$ cat src/rtl/mux_rr_arbiter.sv
`default_nettype none
// ============================================================================
// Module   : mux_rr_arbiter
// Purpose  : Two-requester round-robin arbiter owning the select line of a
//            WIDTH-bit bank of multiplexer_1bit cells (shared bus A/B).
// Revision : 1.0 - initial release
// ============================================================================

module multiplexer_1bit (
    input  logic a,
    input  logic b,
    input  logic select_bit,
    output logic y
);
    assign y = select_bit ? a : b;
endmodule

module mux_rr_arbiter #(
    parameter int WIDTH     = 8,
    parameter int MAX_BURST = 4,
    parameter int CNT_W     = 3
) (
    input  logic             clk,
    input  logic             reset,
    input  logic             req_a,
    input  logic             req_b,
    input  logic [WIDTH-1:0] data_a,
    input  logic [WIDTH-1:0] data_b,
    output logic             grant_a,
    output logic             grant_b,
    output logic             select_bit,
    output logic [WIDTH-1:0] data_out,
    output logic             valid_out
);

    typedef enum logic [1:0] {
        IDLE  = 2'd0,
        OWN_A = 2'd1,
        OWN_B = 2'd2
    } state_t;

    localparam logic [CNT_W-1:0] CNT_SAT   = CNT_W'(MAX_BURST);
    localparam logic [CNT_W:0]   BURST_LIM = (CNT_W+1)'(MAX_BURST);

    state_t           state;
    state_t           state_nxt;
    logic [CNT_W-1:0] cnt;
    logic [CNT_W:0]   cnt_inc;
    logic             burst_done;
    logic             last_a;

    // Extra bit keeps cnt+1 from wrapping when cnt sits at saturation.
    assign cnt_inc    = {1'b0, cnt} + (CNT_W+1)'(1);
    assign burst_done = (cnt_inc >= BURST_LIM);

    always_comb begin
        state_nxt = state;
        case (state)
            IDLE: begin
                if (req_a && req_b)
                    state_nxt = last_a ? OWN_B : OWN_A;
                else if (req_a)
                    state_nxt = OWN_A;
                else if (req_b)
                    state_nxt = OWN_B;
                else
                    state_nxt = IDLE;
            end
            OWN_A: begin
                if (!req_a)
                    state_nxt = req_b ? OWN_B : IDLE;
                else if (req_b && burst_done)
                    state_nxt = OWN_B;
                else
                    state_nxt = OWN_A;
            end
            OWN_B: begin
                if (!req_b)
                    state_nxt = req_a ? OWN_A : IDLE;
                else if (req_a && burst_done)
                    state_nxt = OWN_A;
                else
                    state_nxt = OWN_B;
            end
            default: state_nxt = IDLE;
        endcase
    end

    always_ff @(posedge clk or posedge reset) begin
        if (reset) begin
            state      <= IDLE;
            grant_a    <= 1'b0;
            grant_b    <= 1'b0;
            select_bit <= 1'b0;
            cnt        <= '0;
            last_a     <= 1'b0;
        end else begin
            state      <= state_nxt;
            grant_a    <= (state_nxt == OWN_A);
            grant_b    <= (state_nxt == OWN_B);
            select_bit <= (state_nxt == OWN_A);
            if (state_nxt != state) begin
                cnt <= '0;
                if (state_nxt != IDLE)
                    last_a <= (state_nxt == OWN_A);
            end else if (state_nxt != IDLE && cnt != CNT_SAT) begin
                cnt <= cnt + CNT_W'(1);
            end
        end
    end

    assign valid_out = grant_a | grant_b;

    genvar gi;
    generate
        for (gi = 0; gi < WIDTH; gi++) begin : g_mux
            multiplexer_1bit u_mux (
                .a          (data_a[gi]),
                .b          (data_b[gi]),
                .select_bit (select_bit),
                .y          (data_out[gi])
            );
        end
    endgenerate

endmodule

`default_nettype wire

$ cat config.mk
export PLATFORM = ihp-sg13g2
export DESIGN_NAME = mux_rr_arbiter
export DESIGN_NICKNAME = d
export VERILOG_FILES = /design/src/rtl/mux_rr_arbiter.sv
export SDC_FILE = /design/constraint.sdc
export NUM_CORES = 1
export LEC_CHECK = 0
export BUFFER_PORTS_ARGS = -buffer_cell sg13g2_buf_4
export CAP_MARGIN = 30
export CORE_AREA = 20 20 83 86
export CTS_CLUSTER_SIZE = 4
export DETAILED_ROUTE_END_ITERATION = 8
export DIE_AREA = 0 0 103 106
export GPL_ROUTABILITY_DRIVEN = 0
export PLACE_DENSITY_LB_ADDON = 0.3
export SYNTH_ARGS = -nofsm -noshare
export SYNTH_HDL_FRONTEND = slang
export SYNTH_SLANG_ARGS = --single-unit
$ cat constraint.sdc
create_clock -name clk -period 1.15 [get_ports clk]
set_clock_uncertainty 0.05 [all_clocks]
set_input_delay 0.1725 -clock clk [delete_from_list [all_inputs] [get_ports clk]]
set_output_delay 0.1725 -clock clk [all_outputs]
set_load 0.02 [all_outputs]
$ cat ihp-sg13g2_excerpts/config.mk
# Some lines of ihp-sg13g2/config.mk
# The design's config.mk overrides what is set with ?=.
export DONT_USE_CELLS += \
sg13g2_lgcp_1 \
sg13g2_sighold \
sg13g2_slgcp_1 \
sg13g2_dfrbp_2
export IO_PLACER_V ?= Metal2
export IO_PLACER_H ?= Metal3
export MIN_ROUTING_LAYER    ?= Metal2
export MAX_ROUTING_LAYER    ?= Metal5
$ cat ihp-sg13g2_excerpts/tech.lef
# Some lines of ihp-sg13g2/lef/sg13g2_tech.lef
LAYER Metal1
  TYPE ROUTING ;
  DIRECTION HORIZONTAL ;
  PITCH 0.42 ;
  WIDTH 0.16 ;
END Metal1
LAYER Metal2
  TYPE ROUTING ;
  DIRECTION VERTICAL ;
  PITCH 0.48 ;
  WIDTH 0.20 ;
END Metal2
LAYER Metal3
  TYPE ROUTING ;
  DIRECTION HORIZONTAL ;
  PITCH 0.42 ;
  WIDTH 0.20 ;
END Metal3
LAYER Metal4
  TYPE ROUTING ;
  DIRECTION VERTICAL ;
  PITCH 0.48 ;
  WIDTH 0.20 ;
END Metal4
LAYER Metal5
  TYPE ROUTING ;
  DIRECTION HORIZONTAL ;
  PITCH 0.42 ;
  WIDTH 0.20 ;
END Metal5
# Some lines of ihp-sg13g2/lef/sg13g2_stdcell.lef
SITE CoreSite
  CLASS CORE ;
  SIZE 0.48 BY 3.78 ;
END CoreSite
$ cat ihp-sg13g2_excerpts/setRC.tcl
# Some lines of ihp-sg13g2/setRC.tcl
# kohm/um and pF/um, for estimates until the routed wires are extracted.
set_layer_rc -layer Metal2 -resistance 2.53519E-03 -capacitance 1.69121E-04
set_layer_rc -layer Metal3 -resistance 1.54329E-03 -capacitance 1.82832E-04
set_layer_rc -layer Metal4 -resistance 6.31424E-04 -capacitance 1.66454E-04
set_layer_rc -layer Metal5 -resistance 6.84051E-04 -capacitance 8.57431E-05
set_wire_rc -signal -resistance 2.07259E-03 -capacitance 1.73072E-04
set_wire_rc -clock -resistance 2.48603E-03 -capacitance 1.44812E-04
$ cat ihp-sg13g2_excerpts/cells.lib
/* Parts of the Liberty data used for synthesis and timing (excerpt, values as in the source).
   Cells: for some kinds of gate, the type with the most instances after synthesis (run 1). It also
   covers part of the worst setup path after layout (run 1). Some of that path's arcs have their
   delay table, in full. Everything else is left out. */
/* ihp-sg13g2/lib/sg13g2_stdcell_typ_1p20V_25C.lib */
library (sg13g2_stdcell_typ_1p20V_25C) {
  delay_model : table_lookup;
  capacitive_load_unit (1,pf);
  leakage_power_unit : "1pW";
  time_unit : "1ns";
  voltage_unit : "1V";
  nom_temperature : 25;
  nom_voltage : 1.2;
  operating_conditions (sg13g2_stdcell_typ_1p20V_25C) {
    process : 1;
    temperature : 25;
    voltage : 1.2;
  }
  lu_table_template (TIMING_DELAY_7x7ds1) {
    variable_1 : input_net_transition;
    variable_2 : total_output_net_capacitance;
  }
  cell (sg13g2_a21oi_1) {
    area : 9.072;
    cell_leakage_power : 114.477;
    pin (Y) {
      direction : "output";
      function : "!((A1*A2)+B1)";
    }
    pin (A1) {
      direction : "input";
      capacitance : 0.00301392;
    }
    pin (A2) {
      direction : "input";
      capacitance : 0.00304949;
    }
    pin (B1) {
      direction : "input";
      capacitance : 0.00287829;
    }
  }
  cell (sg13g2_buf_1) {
    area : 7.2576;
    cell_leakage_power : 110.317;
    pin (X) {
      direction : "output";
      function : "A";
    }
    pin (A) {
      direction : "input";
      capacitance : 0.00226339;
    }
  }
  cell (sg13g2_buf_4) {
    area : 14.5152;
    pin (X) {
      direction : "output";
      function : "A";
      timing () {
        related_pin : "A";
        timing_sense : positive_unate;
        timing_type : combinational;
        cell_fall (TIMING_DELAY_7x7ds1) {
          index_1 ("0.0186, 0.0966, 0.174, 0.3294, 0.6408, 1.263, 2.5074");
          index_2 ("0.001, 0.0936, 0.156, 0.2592, 0.432, 0.72, 1.2");
          values ( \
            "0.0624446, 0.126646, 0.162059, 0.219971, 0.3164, 0.47678, 0.744084", \
            "0.0998451, 0.165055, 0.200625, 0.258456, 0.354944, 0.515315, 0.782426", \
            "0.124525, 0.191821, 0.227359, 0.285247, 0.381483, 0.541902, 0.809068", \
            "0.159644, 0.231784, 0.267445, 0.325087, 0.421314, 0.581694, 0.848629", \
            "0.206049, 0.287523, 0.324136, 0.381138, 0.476863, 0.636349, 0.903047", \
            "0.260422, 0.356317, 0.393672, 0.451581, 0.546171, 0.704788, 0.970741", \
            "0.316414, 0.433542, 0.476436, 0.536923, 0.632485, 0.792146, 1.05667" \
          );
        }
      }
    }
    pin (A) {
      direction : "input";
      capacitance : 0.00370215;
    }
  }
  cell (sg13g2_dfrbpq_1) {
    area : 48.9888;
    cell_leakage_power : 510.516;
    pin (Q) {
      direction : "output";
      function : "IQ";
      timing () {
        related_pin : "CLK";
        timing_sense : non_unate;
        timing_type : rising_edge;
        cell_rise (TIMING_DELAY_7x7ds1) {
          index_1 ("0.0186, 0.0966, 0.174, 0.3294, 0.6408, 1.263, 2.5074");
          index_2 ("0.001, 0.0234, 0.039, 0.0648, 0.108, 0.18, 0.3");
          values ( \
            "0.156312, 0.221556, 0.264872, 0.336742, 0.456284, 0.655461, 0.98727", \
            "0.193883, 0.259702, 0.303134, 0.374646, 0.494267, 0.693571, 1.02603", \
            "0.219552, 0.28525, 0.328671, 0.400172, 0.519756, 0.718981, 1.05283", \
            "0.258003, 0.323679, 0.367198, 0.438686, 0.558207, 0.75734, 1.0894", \
            "0.313349, 0.378983, 0.422406, 0.494019, 0.613563, 0.812697, 1.14462", \
            "0.389671, 0.455303, 0.498808, 0.570266, 0.689911, 0.889149, 1.22102", \
            "0.492522, 0.55849, 0.601935, 0.673454, 0.793027, 0.992345, 1.32417" \
          );
        }
      }
    }
    pin (CLK) {
      direction : "input";
      capacitance : 0.00276968;
    }
    pin (D) {
      direction : "input";
      capacitance : 0.00141962;
    }
    pin (RESET_B) {
      direction : "input";
      capacitance : 0.00508666;
    }
    ff (IQ,IQN) {
      clear : "RESET_B'";
      clocked_on : "CLK";
      next_state : "D";
    }
  }
  cell (sg13g2_mux2_1) {
    area : 18.144;
    cell_leakage_power : 246.339;
    pin (X) {
      direction : "output";
      function : "(!S*A0)+(S*A1)";
    }
    pin (A0) {
      direction : "input";
      capacitance : 0.00278055;
    }
    pin (A1) {
      direction : "input";
      capacitance : 0.00288461;
    }
    pin (S) {
      direction : "input";
      capacitance : 0.00505031;
    }
  }
}
Cells and area after synthesis (run 1), for the excerpt's cell types.
Instances and area: mux2_1 (number 10, area 181.4 um^2); buf_1 (number 9, area 65.3 um^2); dfrbpq_1 (number 6, area 293.9 um^2); a21oi_1 (number 6, area 54.4 um^2); buf_4 (number 1, area 14.5 um^2); other types (22) (number 37, area 399.1 um^2); all cells (number 69, area 1008.8 um^2).

Slew, load and delay along the final worst setup path (run 1). With extracted wires. A load is pins plus wire; the timer also models wire resistance, so a delay can differ from the table's value at that load.

Kind: flip-flop to output port. Clock arrival at the launching flip-flop: 0.1495 ns.

Arcs: dfrbpq_1 (arc CLK->Q, edge in and out rise->rise, wire delay to the input 0.0000 ns, input transition 0.0434 ns, fanout 7, load capacitance 0.0319 pF, cell delay 0.2572 ns); buf_4 (arc A->X, edge in and out rise->rise, wire delay to the input 0.0002 ns, input transition 0.1348 ns, fanout 8, load capacitance 0.0507 pF, cell delay 0.1685 ns); mux2_1 (arc S->X, edge in and out rise->fall, wire delay to the input 0.0010 ns, input transition 0.0682 ns, fanout 1, load capacitance 0.0060 pF, cell delay 0.1746 ns); buf_4 (arc A->X, edge in and out fall->fall, wire delay to the input 0.0000 ns, input transition 0.0422 ns, fanout 1, load capacitance 0.0239 pF, cell delay 0.0896 ns).

Arrival: 0.8409 ns. Required time: 0.9275 ns. Slack: 0.0866 ns.

==> metrics.txt, run 1 <==
input/output buffers=31; crit-path cells=buf_4 > mux2_1 > buf_4; slew at the pin closest to its max-slew limit=0.172 ns; GRT Total Usage=0.0315; worst hold path depth=2; vias in the first global route=559; Max FO, Critical Path=8; Slew headroom=0.931; core area=3770 µm²; final setup vio count=0; Worst-path clk slew=0.04 ns; Clk Latency, worst-skew pair=0.15 ns; Worst path max stage delay=0.26 ns; critical path class=reg -> out; PwrDens=551 nW/µm²; final instance area=1390 µm²; cells after synthesis=69; WL/cell=24.1 µm; synth unique cells=27; fin nets=117; R2R cell count=5; CTS Buf Count=3; Max Slew Vio Count=0; Die Footprint=10900 µm²; hold_ws=0.139 ns; Ant. Diodes=0; Worst setup SP type=flop; Metal3 WL post-DR=837 µm; number of max-cap violations=0; Metal4 wire length=23 µm; wl on Metal2=1430 µm; DRC=0; initial drt markers=39; Avg Vias per Cell=5.43; Worst IR Drop VDD=3.21 mV; fraction of layout cells with a size suffix above 1=0.463; Post-Place Cell Area=1360 µm²; commonest cells after routing, fill and taps aside=32 x buf_4, 10 x mux2_1, 6 x a21oi_1, 6 x dfrbpq_1, 5 x nor2_1; n_taps=0; ys flop type=dfrbpq_1; CTS Root Cell=buf_2; via count=516; RSZ-0062 raised after global routing=false; Die Span Y=106 µm; pins over their fanout limit=0; # hold bufs at CTS=0; outcome=finished, final reports clean; FILL cells=250; FP Rows=16; io pins=32; top cell type's share of synthesized area=0.291; total grt overflow=0; initial antenna violation count=0; Area contributors post-synth=dfrbpq_1 29%, mux2_1 18%, buf_1 6.5%; Die Wd=103 µm; Avg Cell Area, Syn=14.6 µm²; crit path DAT=0.84 ns; DRT Pass-1 Iters=3; dpl hpwl=2000 µm; Max Freq=0.940 GHz; drt total wl=2290 µm; crit path time final=1.06 ns; effective utilization at floorplan=0.267; Seq/Total Area, Yosys=0.291; commonest non-fill, non-tap cell in the layout=buf_4; Setup crit end kind=output port; first-pass GRT wire length=3660 µm; Setup Buffers After CTS=0; fin crit share=0.925; Synth area leader=dfrbpq_1; setup_tns=0 ns; leakage=158 nW; register bit count reported by yosys=6; cts repair resizes=0; synth warn=1; uppermost layer routed=Metal4; most frequent CP cell=buf_4; pin count of the biggest net entering global routing=9; Post-DRT Antenna Nets=0; Mapped Area=1010 µm²; P&R area growth vs syn=37.9%; clk sinks=6; Final Hold Violating Endpoints=0; Slowest cell on crit path=dfrbpq_1; syn_nets=89; clock buffer depth=2; CP required=0.93 ns; htree depth=1; hold crit path type=in -> reg; CTS tree=built
==> cell type report <==
type,instances,area (µm²),area share
Sequential cell,6,294,0.211
Clock buffer,3,27.2,0.0196
Timing Repair Buffer,34,481,0.346
Multi-Input combinational cell,47,561,0.403
Inverter,5,29.0,0.0209
==> synth_stat cells (2+ instances only) <==
| master | instances |
|---|---|
| nor2_1 | 5 |
| a21oi_1 | 6 |
| nor2b_1 | 2 |
| buf_1 | 9 |
| nand2_1 | 4 |
| mux2_1 | 10 |
| nand3_1 | 2 |
| inv_1 | 4 |
| dfrbpq_1 | 6 |
| o21ai_1 | 4 |
==> layer usage <==
layer / vias up / global-route usage
Metal5: - / 0
Metal4: 0 / 0
Metal3: 4 / 0.0411
Metal2: 226 / 0.0929
Metal1: 286 / -
==> cell families after synthesis <==
family                 after synthesis  share of synthesized area
buffers and inverters               16                      0.153
multiplexers                        10                      0.180
AO/OA/AOI/OAI                       14                      0.144
AND/OR/NAND/NOR                     21                      0.203
XOR/XNOR                             2                     0.0288
flip-flops                           6                      0.291
==> worst max-delay path: cells and delay by family, from the launching register on <==
family	cells	cell delay (ns)
flip-flops	1	0.26
buffers and inverters	2	0.26
multiplexers	1	0.17
==> through the flow <==
stage | worst slack [ns] | instances | util | total power, W
after CTS | 0.0458 | 95 | 0.367 | 0.000768
final | 0.0866 | 95 | 0.369 | 0.000767
after detailed placement | 0.201 | 92 | 0.360 | 0.000669
after global routing | 0.0183 | 95 | 0.369 | 0.000803
after global placement | 0.224 | 92 | 0.360 | 0.000668
after floorplan | 0.164 | 69 | - | 0.000569
==> final timing paths <==
kind                            start          end  slack [ns]
max reg2reg                select_bit       cnt[0]        0.18
min reg2reg                    last_a       last_a        0.31
min in group asynchronous       reset       last_a        0.30
max in group asynchronous       reset       cnt[1]        0.72
max                        select_bit  data_out[6]        0.09
min                             req_a      grant_b        0.14
==> flip-flops by register name, indices dropped and copies added, names as in the netlist <==
signal	cells
select_bit	1
last_a	1
cnt	3
grant_b	1
==> power breakdown <==
group          total (W)  switching [W]  internal [W]
combinational   0.000310       0.000138      0.000172
sequential      0.000357      0.0000300      0.000327
clock           0.000100      0.0000486     0.0000512
Power figures use the tool's default switching activity.
==> run 2: changes to the inputs <==
==> constraint.sdc (replaced) <==
create_clock -name clk -period 1.3 [get_ports clk]
set_clock_uncertainty 0.05 [all_clocks]
set_input_delay 0.195 -clock clk [delete_from_list [all_inputs] [get_ports clk]]
set_output_delay 0.195 -clock clk [all_outputs]
set_load 0.02 [all_outputs]
==> run 2 against run 1 <==
Routed wire length rose by 6.1%. Combinational power fell by 12%. Clock power fell by 16%. Sequential cell count did not move. Critical path type unchanged. Highest routed layer unchanged.
==> metrics.txt, run 2 (synthesis results as in run 1) <==
outcome=finished, final reports clean (unchanged); clk sinks=6 (unchanged); critical path class=reg -> out (unchanged); number of max-cap violations=0 (unchanged); Ant. Diodes=0 (unchanged); CP required=1.05 ns (was 0.93 ns); Setup crit end kind=output port (unchanged); RSZ-0062 raised after global routing=false (unchanged); leakage=158 nW (about the same); Post-DRT Antenna Nets=0 (unchanged); input/output buffers=31 (unchanged); Worst-path clk slew=0.04 ns (about the same); setup_tns=0 ns (unchanged); Worst IR Drop VDD=0.905 mV (was 3.21 mV); first-pass GRT wire length=3840 µm (was 3660 µm); FP Rows=16 (unchanged); total power=0.000673 W (was 0.000767 W); Clk Latency, worst-skew pair=0.14 ns (was 0.15 ns); P&R area growth vs syn=37.8% (was 37.9%); Avg Vias per Cell=5.34 (was 5.43); Worst setup SP type=flop (unchanged); clock buffer depth=2 (unchanged); vias in the first global route=545 (was 559); fraction of layout cells with a size suffix above 1=0.438 (was 0.463); Largest register FFs=3 (unchanged); Post-Place Cell Area=1360 µm² (about the same); Metal4 wire length=42 µm (was 23 µm); CTS Buf Count=3 (unchanged); DRT Pass-1 Iters=2 (was 3); Setup Buffers After CTS=0 (unchanged); io pins=32 (unchanged); effective utilization at floorplan=0.267 (unchanged); fin nets=118 (was 117); commonest non-fill, non-tap cell in the layout=buf_4 (unchanged); PwrDens=484 nW/µm² (was 551 nW/µm²); hold_ws=0.176 ns (was 0.139 ns); Max Freq=0.890 GHz; Final WS setup=0.176 ns (was 0.0866 ns); fin crit share=0.865; GRT Total Usage=0.0331 (was 0.0315); cts repair resizes=0 (unchanged); commonest cells after routing, fill and taps aside=31 x buf_4, 10 x mux2_1, 6 x a21oi_1, 6 x dfrbpq_1, 5 x nor2_1 (was 32 x buf_4, 10 x mux2_1, 6 x a21oi_1, 6 x dfrbpq_1, 5 x nor2_1); final setup vio count=0 (unchanged); Max Slew Vio Count=0 (unchanged); Die Wd=103 µm (unchanged); initial antenna violation count=0 (unchanged); crit path time final=1.12 ns; Max FO, Critical Path=8 (unchanged); CTS Root Cell=buf_2 (unchanged); Metal3 WL post-DR=833 µm (was 837 µm); Slew headroom=0.915 (was 0.931); total grt overflow=0 (unchanged); CTS tree=built (unchanged); Top reg by flops=cnt (unchanged); pin count of the biggest net entering global routing=9 (unchanged); wl on Metal2=1550 µm (was 1430 µm); slew at the pin closest to its max-slew limit=0.214 ns (was 0.172 ns); via count=513 (was 516); crit path DAT=0.88 ns (was 0.84 ns); dpl hpwl=2130 µm (was 2000 µm); Die Footprint=10900 µm² (unchanged); n_taps=0 (unchanged); # hold bufs at CTS=0 (unchanged); Final Hold Violating Endpoints=0 (unchanged); htree depth=1 (unchanged); initial drt markers=42 (was 39); Die Span Y=106 µm (unchanged); pins over their fanout limit=0 (unchanged); post-place setup slack=0.313 ns (was 0.201 ns); hold crit path type=in -> reg (unchanged); WL/cell=25.3 µm (was 24.1 µm); drt total wl=2430 µm (was 2290 µm); core area=3770 µm² (unchanged); DRC=0 (unchanged); final instance area=1390 µm² (about the same)
-- run 2: cell types whose count changed in the layout (fill, tap and decap cells not counted) --
cell,change
buf_1,+3
buf_2,-1
buf_4,-1
-- run 2: critical path, stage by stage, from the launching register on --
cell and delay (ns):
dfrbpq_1 0.22, buf_1 0.22, mux2_1 0.21, buf_4 0.09
-- run 2: area by class of cell --
type                    instances  area, µm²
clock buffers                   3       27.2
fillers                       248       2380
inverters                       5       29.0
multi-input cells              47        561
flip-flops and latches          6        294
repair buffers                 35        479
-- run 2: routing by layer --
layer | up-vias | GRT usage | share of wire
Metal5 | - | 0 | 0
Metal1 | 289 | - | -
Metal4 | 0 | 0.00230 | 0.017
Metal3 | 6 | 0.0408 | 0.34
Metal2 | 218 | 0.0989 | 0.64
-- run 2: path summary, 6_finish.rpt --
check / start / to / slack, ns / depth (start not counted)
max: select_bit / data_out[2] / 0.18 / 3
min: req_a / grant_b / 0.18 / 2
max reg2reg: select_bit / grant_b / 0.28 / 6
min reg2reg: last_a / last_a / 0.32 / 2
max in group asynchronous: reset / cnt[1] / 0.85 / 2
min in group asynchronous: reset / cnt[0] / 0.32 / 2
-- run 2: through the flow --
step / utilization / cells
floorplan: - / 69
global placement: 0.361 / 93
detailed placement: 0.361 / 93
CTS: 0.368 / 96
global route: 0.368 / 96
finish: 0.368 / 96
-- run 2: where the power goes --
group / internal [W] / switching (W)
Sequential: 0.000289 / 0.0000260
Clock: 0.0000452 / 0.0000385
Combinational: 0.000149 / 0.000124
Total: 0.000484 / 0.000189
==> run 3: changes to the inputs <==
--- a/config.mk
+++ b/config.mk
@@ -5,14 +5,15 @@
 export SDC_FILE = /design/constraint.sdc
 export NUM_CORES = 1
 export LEC_CHECK = 0
-export BUFFER_PORTS_ARGS = -buffer_cell sg13g2_buf_4
 export CAP_MARGIN = 30
 export CORE_AREA = 20 20 83 86
 export CTS_CLUSTER_SIZE = 4
 export DETAILED_ROUTE_END_ITERATION = 8
 export DIE_AREA = 0 0 103 106
+export DONT_BUFFER_PORTS = 1
 export GPL_ROUTABILITY_DRIVEN = 0
 export PLACE_DENSITY_LB_ADDON = 0.3
 export SYNTH_ARGS = -nofsm -noshare
 export SYNTH_HDL_FRONTEND = slang
+export SYNTH_HIERARCHICAL = 1
 export SYNTH_SLANG_ARGS = --single-unit
==> run 3 against run 2 <==
Register-to-register slack improved by 0.04 ns. Synthesized area shrank 10%. Setup slack worse by 0.033 ns. Combinational power is 31% lower. Final area is 31% lower. First-iteration DRC count down 40%. Die area did not move. Clock power increased by 2%. Routed wire length down 18%. Sequential cell count is the same. Sequential share of layout area grew 9.4 points. Utilization shrank 11 points.
==> metrics.txt, run 3 <==
fraction of layout cells with a size suffix above 1=0.162 (was 0.438); CP required=1.05 ns (about the same); Worst setup SP type=flop (unchanged); fin crit share=0.890 (was 0.865); via count=463 (was 513); Worst-path clk slew=0.04 ns (about the same); critical path class=reg -> out (unchanged); input/output buffers=0 (was 31); Setup Buffers After CTS=0 (unchanged); slew at the pin closest to its max-slew limit=0.186 ns (was 0.214 ns); post-synthesis xor/xnor area fraction=0.0321 (was 0.0288); Synth area leader=dfrbpq_1 (unchanged); Post-DRT Antenna Nets=0 (unchanged); top cell type's share of synthesized area=0.325 (was 0.291); PwrDens=616 nW/µm² (was 484 nW/µm²); Avg Vias per Cell=6.81 (was 5.34); pins over their fanout limit=0 (unchanged); Mapped Area=904 µm² (was 1010 µm²); RSZ-0062 raised after global routing=false (unchanged); Commonest cells post-synth=9 x mux2_1, 6 x dfrbpq_1, 6 x nor2_1 (was 10 x mux2_1, 9 x buf_1, 6 x a21oi_1, 6 x dfrbpq_1, 5 x nor2_1); leakage=178 nW (was 158 nW); clk sinks=6 (unchanged); fraction of synthesized area in multiplexers=0.181 (was 0.180); R2R cell count=5 (was 6); commonest non-fill, non-tap cell in the layout=mux2_1 (was buf_4); Post-Place Cell Area=933 µm² (was 1360 µm²); fin nets=90 (was 118); wl on Metal2=841 µm (was 1550 µm); P&R area growth vs syn=6.43% (was 37.8%); most frequent cell after synthesis=mux2_1 (unchanged); Die Span Y=106 µm (unchanged); Die Wd=103 µm (unchanged); Metal3 WL post-DR=1120 µm (was 833 µm); n_taps=0 (unchanged); dpl hpwl=1710 µm (was 2130 µm); commonest cells after routing, fill and taps aside=9 x mux2_1, 6 x nor2_1, 6 x dfrbpq_1, 6 x buf_1 (was 31 x buf_4, 10 x mux2_1, 6 x a21oi_1, 6 x dfrbpq_1, 5 x nor2_1); Ant. Diodes=0 (unchanged); initial drt markers=25 (was 42); synth unique cells=25 (was 27); final instance area=962 µm² (was 1390 µm²); crit path time final=1.16 ns (was 1.12 ns); Slew headroom=0.926 (was 0.915); synth warn=11 (was 1); first-pass GRT wire length=3080 µm (was 3840 µm); hold crit path type=in -> reg (unchanged); worst hold path depth=1 (was 2); total grt overflow=0 (unchanged); syn_nets=79 (was 89); Max Freq=0.864 GHz (was 0.890 GHz); outcome=finished, final reports clean (unchanged); clock buffer depth=2 (unchanged); WL/cell=29.3 µm (was 25.3 µm); CTS Buf Count=3 (unchanged); total power=0.000592 W (was 0.000673 W); Avg Cell Area, Syn=15.3 µm² (was 14.6 µm²); Min-Delay Endpoint=grant_b (unchanged); Worst IR Drop VDD=1.71 mV (was 0.905 mV); DRC=0 (unchanged); worst r2r dst=cnt[0] (was grant_b); final setup vio count=0 (unchanged); cells after synthesis=59 (was 69); drt total wl=1990 µm (was 2430 µm); Area contributors post-synth=dfrbpq_1 33%, mux2_1 18%, a21oi_1 5.0% (was dfrbpq_1 29%, mux2_1 18%, buf_1 6.5%); GRT Total Usage=0.0264 (was 0.0331); Max Slew Vio Count=0 (unchanged); io pins=32 (unchanged); pin count of the biggest net entering global routing=9 (unchanged); vias in the first global route=473 (was 545); register bit count reported by yosys=6 (unchanged); reg-to-reg slack, setup=0.32 ns (was 0.28 ns); CTS tree=built (unchanged); Setup crit end kind=output port (unchanged); FP Rows=16 (unchanged); Max FO, Critical Path=8 (unchanged); Final Hold Violating Endpoints=0 (unchanged); number of max-cap violations=0 (unchanged); htree depth=1 (unchanged); effective utilization at floorplan=0.239 (was 0.267); core area=3770 µm² (unchanged); Seq/Total Area, Yosys=0.325 (was 0.291); CTS Root Cell=buf_2 (unchanged); Largest register FFs=3 (unchanged); largest family of logic cells by synthesized area=simple AND/OR/NAND/NOR gates (unchanged); setup_tns=0 ns (unchanged); post-synthesis simple-gate area fraction=0.215 (was 0.203); Die Footprint=10900 µm² (unchanged); DRT Pass-1 Iters=4 (was 2); post-place setup slack=0.216 ns (was 0.313 ns); Reg2Reg Launch Point=grant_b (was select_bit); Hold Startpoint=req_a (unchanged); initial antenna violation count=0 (unchanged); Final WS setup=0.143 ns (was 0.176 ns); Metal4 wire length=33 µm (was 42 µm); crit path DAT=0.91 ns (was 0.88 ns); Clk Latency, worst-skew pair=0.14 ns (about the same); Top reg by flops=cnt (unchanged); ys flop type=dfrbpq_1 (unchanged); Compound-Gate Fraction of Synth Area=0.175 (was 0.144)
[run 3: cells by family (layout without fill, tap and decap cells)]
logic type | Yosys count | count (layout)
AOI/OAI and AO/OA | 15 | 15
xor gates and xnor gates | 2 | 2
buffers and inverters | 8 | 17
DFF | 6 | 6
muxes | 9 | 9
and+or+nand+nor | 19 | 19
[run 3: critical path: stages, from the launching register on]
cell and delay, ns:
dfrbpq_1 0.26, buf_2 0.12, buf_2 0.13, buf_1 0.09, buf_1 0.17
[run 3: layer usage]
| metal | vias to the layer above | track usage | part of all wire |
|---|---|---|---|
| Metal1 | 234 | - | - |
| Metal2 | 216 | 0.0616 | 0.42 |
| Metal3 | 13 | 0.0461 | 0.56 |
| Metal4 | 0 | 0 | 0.017 |
| Metal5 | - | 0 | 0 |
[run 3: area by class of cell]
class	instances	area [µm²]
flip-flops and latches	6	294
multi-input cells	45	544
repair buffers	8	61.7
clock buffers	3	27.2
fillers	266	2810
inverters	6	34.5
[run 3: report_power, final]
group          internal [W]  switching [W]
logic             0.0000828       0.000106
registers          0.000289      0.0000284
clock network     0.0000452      0.0000399
[run 3: timing repair]
| item | in CTS | in global routing |
|---|---|---|
| endpoints found under the setup margin | 0 | 2 |
| hold buffers | 0 | 0 |
| resized for setup | 0 | 1 |
[run 3: metrics by stage]
stage / cells / util / hold WS (ns)
floorplan: 59 / - / 0.224
global placement: 64 / 0.245 / 0.239
detailed placement: 65 / 0.247 / 0.236
CTS: 68 / 0.254 / 0.0804
global route: 68 / 0.255 / 0.0745
finish: 68 / 0.255 / 0.0839
[run 3: worst max-delay path by stage]
stage	startpoint	end	slack, ns	cells past startpoint
detailed placement	select_bit	grant_a	0.22	4
finish	select_bit	grant_a	0.14	4
global route	select_bit	select_bit	0.06	4
floorplan	select_bit	cnt[1]	0.26	5
CTS	select_bit	grant_a	0.05	4
global placement	grant_b	cnt[0]	0.31	5
